--- src/rtl/ps2_kbd_rx.sv ---
// PS/2 keyboard receiver: synchronises and filters the user_io PS/2 lines, deserialises
// 11-bit frames and folds E0/F0/E1 prefix sequences into single key events.
module ps2_kbd_rx #(
  parameter int FILTER_LEN     = 4,
  parameter int TIMEOUT_CYCLES = 20000
) (
  input  logic       clk,
  input  logic       reset,
  input  logic       ps2_clk,
  input  logic       ps2_data,
  output logic [7:0] key_code,
  output logic       key_extended,
  output logic       key_released,
  output logic       key_strobe,
  output logic       frame_error
);
  typedef enum logic [1:0] {IDLE, DATA, PARITY, STOP} state_t;
  localparam int TW = $clog2(TIMEOUT_CYCLES + 1);

  logic          clk_s1, clk_s2, data_s1, data_s2;
  logic          filt_clk, fall, flip;
  logic [3:0]    filt_cnt;
  state_t        state, next_state;
  logic [2:0]    bit_cnt;
  logic [7:0]    shift;
  logic          par, good, bad, tout, byte_valid;
  logic [TW-1:0] tcnt;
  logic          ext_f, rel_f;
  logic [2:0]    skip;

  always_ff @(posedge clk or posedge reset) begin
    if (reset) begin
      clk_s1  <= 1'b1;
      clk_s2  <= 1'b1;
      data_s1 <= 1'b1;
      data_s2 <= 1'b1;
    end else begin
      clk_s1  <= ps2_clk;
      clk_s2  <= clk_s1;
      data_s1 <= ps2_data;
      data_s2 <= data_s1;
    end
  end

  // The filtered clock flips on the FILTER_LEN-th consecutive differing sample;
  // fall is high in the first cycle the filtered clock reads low.
  assign flip = (clk_s2 != filt_clk) && (filt_cnt == 4'(FILTER_LEN - 1));

  always_ff @(posedge clk or posedge reset) begin
    if (reset) begin
      filt_clk <= 1'b1;
      filt_cnt <= 4'd0;
      fall     <= 1'b0;
    end else begin
      fall <= flip && filt_clk;
      if (flip) begin
        filt_clk <= clk_s2;
        filt_cnt <= 4'd0;
      end else if (clk_s2 != filt_clk) begin
        filt_cnt <= filt_cnt + 4'd1;
      end else begin
        filt_cnt <= 4'd0;
      end
    end
  end

  always_comb begin
    next_state = state;
    good       = 1'b0;
    bad        = 1'b0;
    tout       = 1'b0;
    case (state)
      IDLE:    if (fall && !data_s2) next_state = DATA;
      DATA:    if (fall && bit_cnt == 3'd7) next_state = PARITY;
      PARITY:  if (fall) next_state = STOP;
      STOP: begin
        if (fall) begin
          next_state = IDLE;
          if (data_s2 && par) good = 1'b1;
          else                bad  = 1'b1;
        end
      end
      default: next_state = IDLE;
    endcase
    // An edge in the same cycle beats the timeout.
    if (state != IDLE && !fall && tcnt == TW'(TIMEOUT_CYCLES - 1)) begin
      tout       = 1'b1;
      next_state = IDLE;
    end
  end

  always_ff @(posedge clk or posedge reset) begin
    if (reset) begin
      state       <= IDLE;
      bit_cnt     <= 3'd0;
      shift       <= 8'd0;
      par         <= 1'b0;
      tcnt        <= '0;
      byte_valid  <= 1'b0;
      frame_error <= 1'b0;
    end else begin
      state       <= next_state;
      byte_valid  <= good;
      frame_error <= bad | tout;
      if (state == IDLE || fall || tout) tcnt <= '0;
      else                               tcnt <= tcnt + TW'(1);
      if (fall) begin
        case (state)
          IDLE: begin
            bit_cnt <= 3'd0;
            par     <= 1'b0;
          end
          DATA: begin
            shift   <= {data_s2, shift[7:1]};
            par     <= par ^ data_s2;
            bit_cnt <= bit_cnt + 3'd1;
          end
          PARITY:  par <= par ^ data_s2;
          default: ;
        endcase
      end
    end
  end

  // Prefix folding; during a Pause sequence every byte is swallowed uninterpreted.
  always_ff @(posedge clk or posedge reset) begin
    if (reset) begin
      key_code     <= 8'd0;
      key_extended <= 1'b0;
      key_released <= 1'b0;
      key_strobe   <= 1'b0;
      ext_f        <= 1'b0;
      rel_f        <= 1'b0;
      skip         <= 3'd0;
    end else begin
      key_strobe <= 1'b0;
      if (frame_error) begin
        ext_f <= 1'b0;
        rel_f <= 1'b0;
      end else if (byte_valid) begin
        if (skip != 3'd0) begin
          skip <= skip - 3'd1;
          if (skip == 3'd1) begin
            key_code     <= 8'h77;
            key_extended <= 1'b1;
            key_released <= 1'b0;
            key_strobe   <= 1'b1;
          end
        end else if (shift == 8'hE1) begin
          skip <= 3'd7;
        end else if (shift == 8'hE0) begin
          ext_f <= 1'b1;
        end else if (shift == 8'hF0) begin
          rel_f <= 1'b1;
        end else begin
          key_code     <= shift;
          key_extended <= ext_f;
          key_released <= rel_f;
          key_strobe   <= 1'b1;
          ext_f        <= 1'b0;
          rel_f        <= 1'b0;
        end
      end
    end
  end
endmodule

--- config.mk ---
export PLATFORM = asap7
export DESIGN_NAME = ps2_kbd_rx
export DESIGN_NICKNAME = d
export VERILOG_FILES = /design/src/rtl/ps2_kbd_rx.sv
export SDC_FILE = /design/constraint.sdc
export NUM_CORES = 1
export LEC_CHECK = 0
export ABC_AREA = 0
export BUFFER_PORTS_ARGS = -buffer_cell BUFx2_ASAP7_75t_R
export CORE_MARGIN = 0.5
export CORE_UTILIZATION = 60
export CORNER = BC
export DETAILED_ROUTE_END_ITERATION = 8
export PLACE_DENSITY_LB_ADDON = 0.2
export SLEW_MARGIN = 30
export SYNTH_ARGS = -nofsm -noshare
export SYNTH_HDL_FRONTEND = slang
export SYNTH_SLANG_ARGS = --single-unit
--- constraint.sdc ---
# times in ps, capacitances in fF
create_clock -name clk -period 255 [get_ports clk]
set_clock_uncertainty 5 [all_clocks]
set_input_delay 25.5 -clock clk [delete_from_list [all_inputs] [get_ports clk]]
set_output_delay 25.5 -clock clk [all_outputs]
set_load 1 [all_outputs]
==> run_results.csv, run 1 <==
group,metric,value,unit
status,outcome,"complete, no violations",
yosys,synth_top_flop_cell,"DFFASRHQNx1",
yosys,synth.area.top_cells,"DFFASRHQNx1, AND3x1, INVx1, AND2x2, OR3x1",
cts,cts_resized,0,
placement,dp.final_hpwl,397,um
floorplanning,fp.dieW,8.99,um
flow_run,max-cap-violations,0,
layout,n_antenna_cell,0,
floorplanning,start_util,61.6,%
critical_path,cp_top_family,"simple AND/OR/NAND/NOR gates",
yosys,synth_top_cell_area_share,56.5,%
cts,h-tree-depth,3,
layout,stdcell_count,385,
power_and_ir_drop,leakagePower,0.0200,uW
floorplanning,row_count,29,
power_and_ir_drop,switchingPower,174,uW
drt,drt_wl_total,539,um
drt,via_per_inst,6.04,
sta,timing.final.crit_period,221,ps
layout,area_growth,18.6,%
min_path,min_path_type,"in -> async",
critical_path,path_class,"reg -> reg",
power_and_ir_drop,sw_frac_of_total,31.0,%
yosys,avgSynthCellArea,0.164,um2
power_and_ir_drop,p_total,562,uW
sta,fmax,4.52,GHz
critical_path,path_cells,"OR5x1, BUFx3, OR3x1, OR2x2, XOR2x2, AND2x2",
layout,drive_gt1_share,27.5,%
drt,wire_per_inst,1.40,um
yosys,synthArstFlopShare,100,%
sta,finalSetupTns,0,ps
global_route,first_global_vias,2187,
floorplanning,chipHeight,8.99,um
global_route,grt_overflow,0,
cts,cts_setup_buffers,0,
sta,tightest_slew,80.3,ps
critical_path,crit_path_top_delay_cell,"DFFASRHQNx1",
yosys,syn_area,38.3,um2
yosys,yosysWarnings,1,
drt,drc,0,
sta,holdWs,3.16,ps
cts,cts_tree,"done",
critical_path,worstPathRequired,281,ps
floorplanning,die_area,80.7,um2
critical_path,cp_num_buf_inv,1,
drt,dr.pass1.iters,2,
placement,placed_cells,362,
critical_path,crit_fanout,7,
layout,design_area,45.4,um2
drt,drtIter0Drc,51,
placement,io_buffers,15,
critical_path,critPathLaunchType,"register",
placement,gp_congestion,0.539,
placement,placed_area,43.2,um2
power_and_ir_drop,p_clk_share,45.3,%
drt,routed-via-count,2327,
sta,drv_slew,0,
layout,layout.nets,326,
sta,finalCritPeriodShare,86.8,%
critical_path,max_stage_delay,56,ps
cts,cts_buffers,9,
cts,clkLatencyLatePin,44,ps
yosys,synth.distinct_cells,31,
global_route,grt_max_degree,21,
yosys,synth_cells,234,
power_and_ir_drop,power_frac_seq,42.3,%
power_and_ir_drop,vdd_ir_drop_max,0.00278,V
global_route,grt_usage,9.52,%
layout,final_cell_mix,"DFFASRHQNx1, TIEHIx1, BUFx2",
critical_path,worstPathArrival,248,ps
cts,clk_pin_slew,21,ps
cts,clockBufferDepth,2,
power_and_ir_drop,p_int,388,uW
yosys,synth_largest_area_cell,"DFFASRHQNx1",
sta,final_hold_viol_count,0,
floorplanning,coreArea,62.2,um2
sta,rsz0062_at_grt,"no",
power_and_ir_drop,combPwrFrac,12.4,%
cts,cts.sinks,57,
global_route,grt_pass1_wl,939,um
sta,setup_violations,0,
drt,drtAntennaViolNets,0,
floorplanning,io_pins,16,
yosys,seq_area_frac_synth,56.5,%
power_and_ir_drop,powerDensity,12400,mW/mm2
critical_path,endpoint_kind,"register",
sta,slew_headroom,74.9,%
yosys,ys_seq_elements,57,
cts,cts_root_buffer,"BUFx2",
## timing repair
item,CTS,global route
hold buffers,7,0
setup endpoints to repair,0,0
hold endpoints to repair,4,0
## cell families (layout without fill, tap and decap cells)
| group | Yosys count | after routing | share of synthesized area [%] |
|---|---|---|---|
| compound gates | 47 | 47 | 14.6 |
| xor+xnor | 9 | 9 | 3.77 |
| fa+ha+maj | 1 | 1 | 0.343 |
| buf+inv | 40 | 77 | 5.90 |
| flops | 57 | 57 | 56.5 |
| other cells | 1 | 57 | 0.114 |
| simple gates | 79 | 79 | 18.9 |
## synth_stat cells (2+ instances only)
library cell / n
BUFx6f: 4
AO21x1: 6
AND5x1: 2
OA21x2: 10
OR2x2: 6
OA211x2: 4
BUFx2: 3
OAI22x1: 3
XOR2x2: 6
AOI21x1: 6
OR4x1: 2
OAI21x1: 6
OR5x1: 2
AND2x2: 14
INVx1: 32
AND3x1: 16
DFFASRHQNx1: 57
XNOR2x2: 3
NAND2x1: 13
NOR3x1: 2
OR3x1: 14
NOR2x1: 7
AOI22x1: 8
## through the flow
step	utilization, %	setup WS, ps
2_1_floorplan	-	44.8
6_report	73.0	33.7
4_1_cts	73.0	33.1
3_3_place_gp	69.6	41.2
5_1_grt	73.0	28.0
3_5_place_dp	69.6	37.2
## state kept, by name, indices dropped and copies added, names as in the netlist, 2 cells and up
name and count:
key_code 8, tcnt 15, skip 3, filt_cnt 4, shift 8, bit_cnt 3
state 2
## path summary, 6_finish.rpt
kind,from,to,slack [ps],cells past startpoint
min in group clk,ps2_clk,clk_s1,9,4
max in group asynchronous,reset,tcnt[8],182,4
max reg2reg,tcnt[0],tcnt[13],34,6
min,reset,bit_cnt[1],3,3
min reg2reg,clk_s1,clk_s2,27,1
max,tcnt[0],tcnt[13],34,6
## power groups by stage
stage                     Clock, uW  Sequential, uW  Combinational [uW]
after floorplan                   0             241                61.5
after global placement            0             243                65.7
after detailed placement          0             244                67.0
after CTS                       258             238                69.1
after global routing            270             239                73.3
final                           255             238                69.4
## worst reg2reg max path: cells and delay by family, from the launching register on
family	cells	stage delay [ps]
xor gates and xnor gates	1	24
buffers and inverters	1	21
DFF	1	56
and+or+nand+nor	4	102
## layout make-up
type | count | area (um2)
flip-flops and latches | 57 | 21.6
fillers | 317 | 16.8
multi-input cells | 136 | 14.4
tie cells | 57 | 2.49
repair buffers | 28 | 2.13
well taps | 58 | 1.69
clock buffers | 15 | 1.56
inverters | 33 | 1.46
clock inverters | 1 | 0.0729
## layer usage
metal / global-route usage (%) / wire (um)
M2: 21.2 / 198
M3: 19.0 / 290
M4: 3.57 / 42
M5: 3.18 / 8
M6: 0 / 0
M7: 0 / 0
Note: power is estimated with default switching activity, not from simulation.
==> run 2: changes to the inputs <==
- GPL_TIMING_DRIVEN: unset -> 0
==> run 2 against run 1 <==
  * Global-route usage down 0.082 points
  * Sequential power is essentially flat
  * Power is 3.5% lower
  * Flip-flop and latch count is the same
  * Worst hold slack improved by 0.72 ps
  * Count of clock-buffer cells in the layout decreased by 3
  * Clock power down 9.0%
  * Setup slack got worse by 3.7 ps
  * Via count rose by 2.5%
==> run_results.csv, run 2 (synthesis gave the netlist of run 1 again) <==
group,metric,value,unit
cts,hold_buffers,8,
floorplanning,die_area,80.7,um2
layout,final_util,74.2,%
cts,cts_resized,0,
cts,cts_setup_buffers,0,
global_route,grt_overflow,0,
drt,routed-via-count,2386,
cts,cts_root_buffer,"BUFx2",
critical_path,timing.rr.start,"tcnt[0]",
drt,drt_wl_total,544,um
sta,setup_violations,0,
drt,routed-wl-m3,293,um
sta,final_hold_viol_count,0,
status,outcome,"complete, no violations",
drt,drt-m2-wl,201,um
critical_path,reg2reg_depth,6,
floorplanning,io_pins,16,
drt,routed-wl-m4,33,um
global_route,first_global_vias,2199,
sta,finalSetupTns,0,ps
floorplanning,coreArea,62.2,um2
sta,rsz0062_at_grt,"no",
cts,cts.sinks,57,
floorplanning,chipHeight,8.99,um
power_and_ir_drop,powerDensity,11800,mW/mm2
global_route,grt_max_degree,28,
cts,cts_buffers,9,
sta,timing.final.crit_period,225,ps
critical_path,worstPathArrival,262,ps
critical_path,critPathLaunchType,"register",
drt,drtIter0Drc,48,
critical_path,path_cells,"OR5x1, BUFx6f, NOR2x1, AND5x1, AOI211x1, OA211x2",
placement,gp_congestion,0.548,
drt,dr.pass1.iters,3,
placement,dp.final_hpwl,393,um
layout,drive_gt1_share,28.7,%
drt,top_layer,"M5",
layout,final_cell_mix,"DFFASRHQNx1, TIEHIx1, BUFx2",
layout,reg_top3,"tcnt x15, key_code x8, shift x8",
floorplanning,row_count,29,
drt,drc,0,
drt,via_per_inst,6.13,
cts,clk_pin_slew,24,ps
power_and_ir_drop,vdd_ir_drop_max,0.00272,V
critical_path,worstPathRequired,292,ps
sta,fmax,4.45,GHz
cts,clockBufferDepth,2,
layout,n_antenna_cell,0,
global_route,grt_usage,9.44,%
critical_path,r2r-end,"tcnt[8]",
sta,drv_slew,0,
cts,clkLatencyLatePin,45,ps
min_path,min_path_type,"in -> async",
placement,io_buffers,15,
critical_path,crit_fanout,8,
sta,tightest_slew,64.4,ps
layout,area_growth,20.5,%
floorplanning,start_util,61.6,%
cts,cts_tree,"done",
critical_path,endpoint_kind,"register",
cts,h-tree-depth,3,
critical_path,r2r_setup_slack,30,ps
drt,drtAntennaViolNets,0,
power_and_ir_drop,p_total,542,uW
layout,largest-register,"tcnt",
power_and_ir_drop,leakagePower,0.0212,uW
critical_path,max_stage_delay,56,ps
global_route,grt_pass1_wl,931,um
drt,wire_per_inst,1.40,um
sta,slew_headroom,79.9,%
sta,finalCritPeriodShare,88.2,%
critical_path,path_class,"reg -> reg",
floorplanning,fp.dieW,8.99,um
layout,layout.nets,330,
flow_run,max-cap-violations,0,
critical_path,crit_path_top_delay_cell,"DFFASRHQNx1",
layout,largest_register_ffs,15,
-- run 2: cell count changes in the layout (fill, tap and decap cells not counted) --
cell / change
BUFx12f: +1
BUFx6f: +4
INVx3: +2
INVx2: +1
INVx1: -1
BUFx3: -6
BUFx16f: +1
BUFx2: +3
BUFx8: -2
INVx4: +1
-- run 2: through the flow --
| stage | hold slack [ps] | instance area, um2 | setup WS, ps | instances |
|---|---|---|---|---|
| global placement | 21.5 | 43.5 | 21.1 | 363 |
| floorplan | 10.5 | 40.7 | 44.8 | 290 |
| CTS | 2.58 | 46.1 | 29.2 | 389 |
| global route | 2.02 | 46.1 | 21.5 | 389 |
| finish | 3.88 | 46.1 | 30.0 | 389 |
| detailed placement | 21.6 | 44.1 | 30.8 | 365 |
-- run 2: how the worst max path moves through the flow --
| stage | depth (start not counted) | startpoint | endpoint |
|---|---|---|---|
| floorplan | 6 | tcnt[0] | tcnt[8] |
| global placement | 2 | reset | filt_clk |
| CTS | 6 | tcnt[0] | tcnt[8] |
| finish | 6 | tcnt[0] | tcnt[8] |
| global route | 6 | tcnt[0] | tcnt[8] |
| detailed placement | 6 | tcnt[0] | tcnt[8] |
-- run 2: critical path: cells and delay by family, from the launching register on --
kind                   cells  cell delay [ps]
AO/OA/AOI/OAI              2               68
buffers and inverters      1               17
flip-flops                 1               56
AND/OR/NAND/NOR            3               75
-- run 2: report_power, final --
part | leakage, uW | switching (uW) | internal [uW]
clock network | 0.00103 | 128 | 104
registers | 0.00579 | 18.3 | 218
logic | 0.0144 | 38.6 | 35.2
-- run 2: layout make-up --
type | count | area (um2)
tie cells | 57 | 2.49
repair buffers | 25 | 2.26
multi-input cells | 136 | 14.4
fillers | 323 | 16.0
clock inverters | 4 | 0.306
inverters | 33 | 1.47
well taps | 58 | 1.69
flip-flops and latches | 57 | 21.6
plain buffers | 7 | 0.802
clock buffers | 12 | 1.14
-- run 2: routing by layer --
layer / track usage [%] / up-vias
M7: 0 / -
M4: 2.63 / 15
M1: - / 908
M5: 4.28 / 0
M6: 0 / 0
M2: 20.6 / 1358
M3: 19.0 / 105
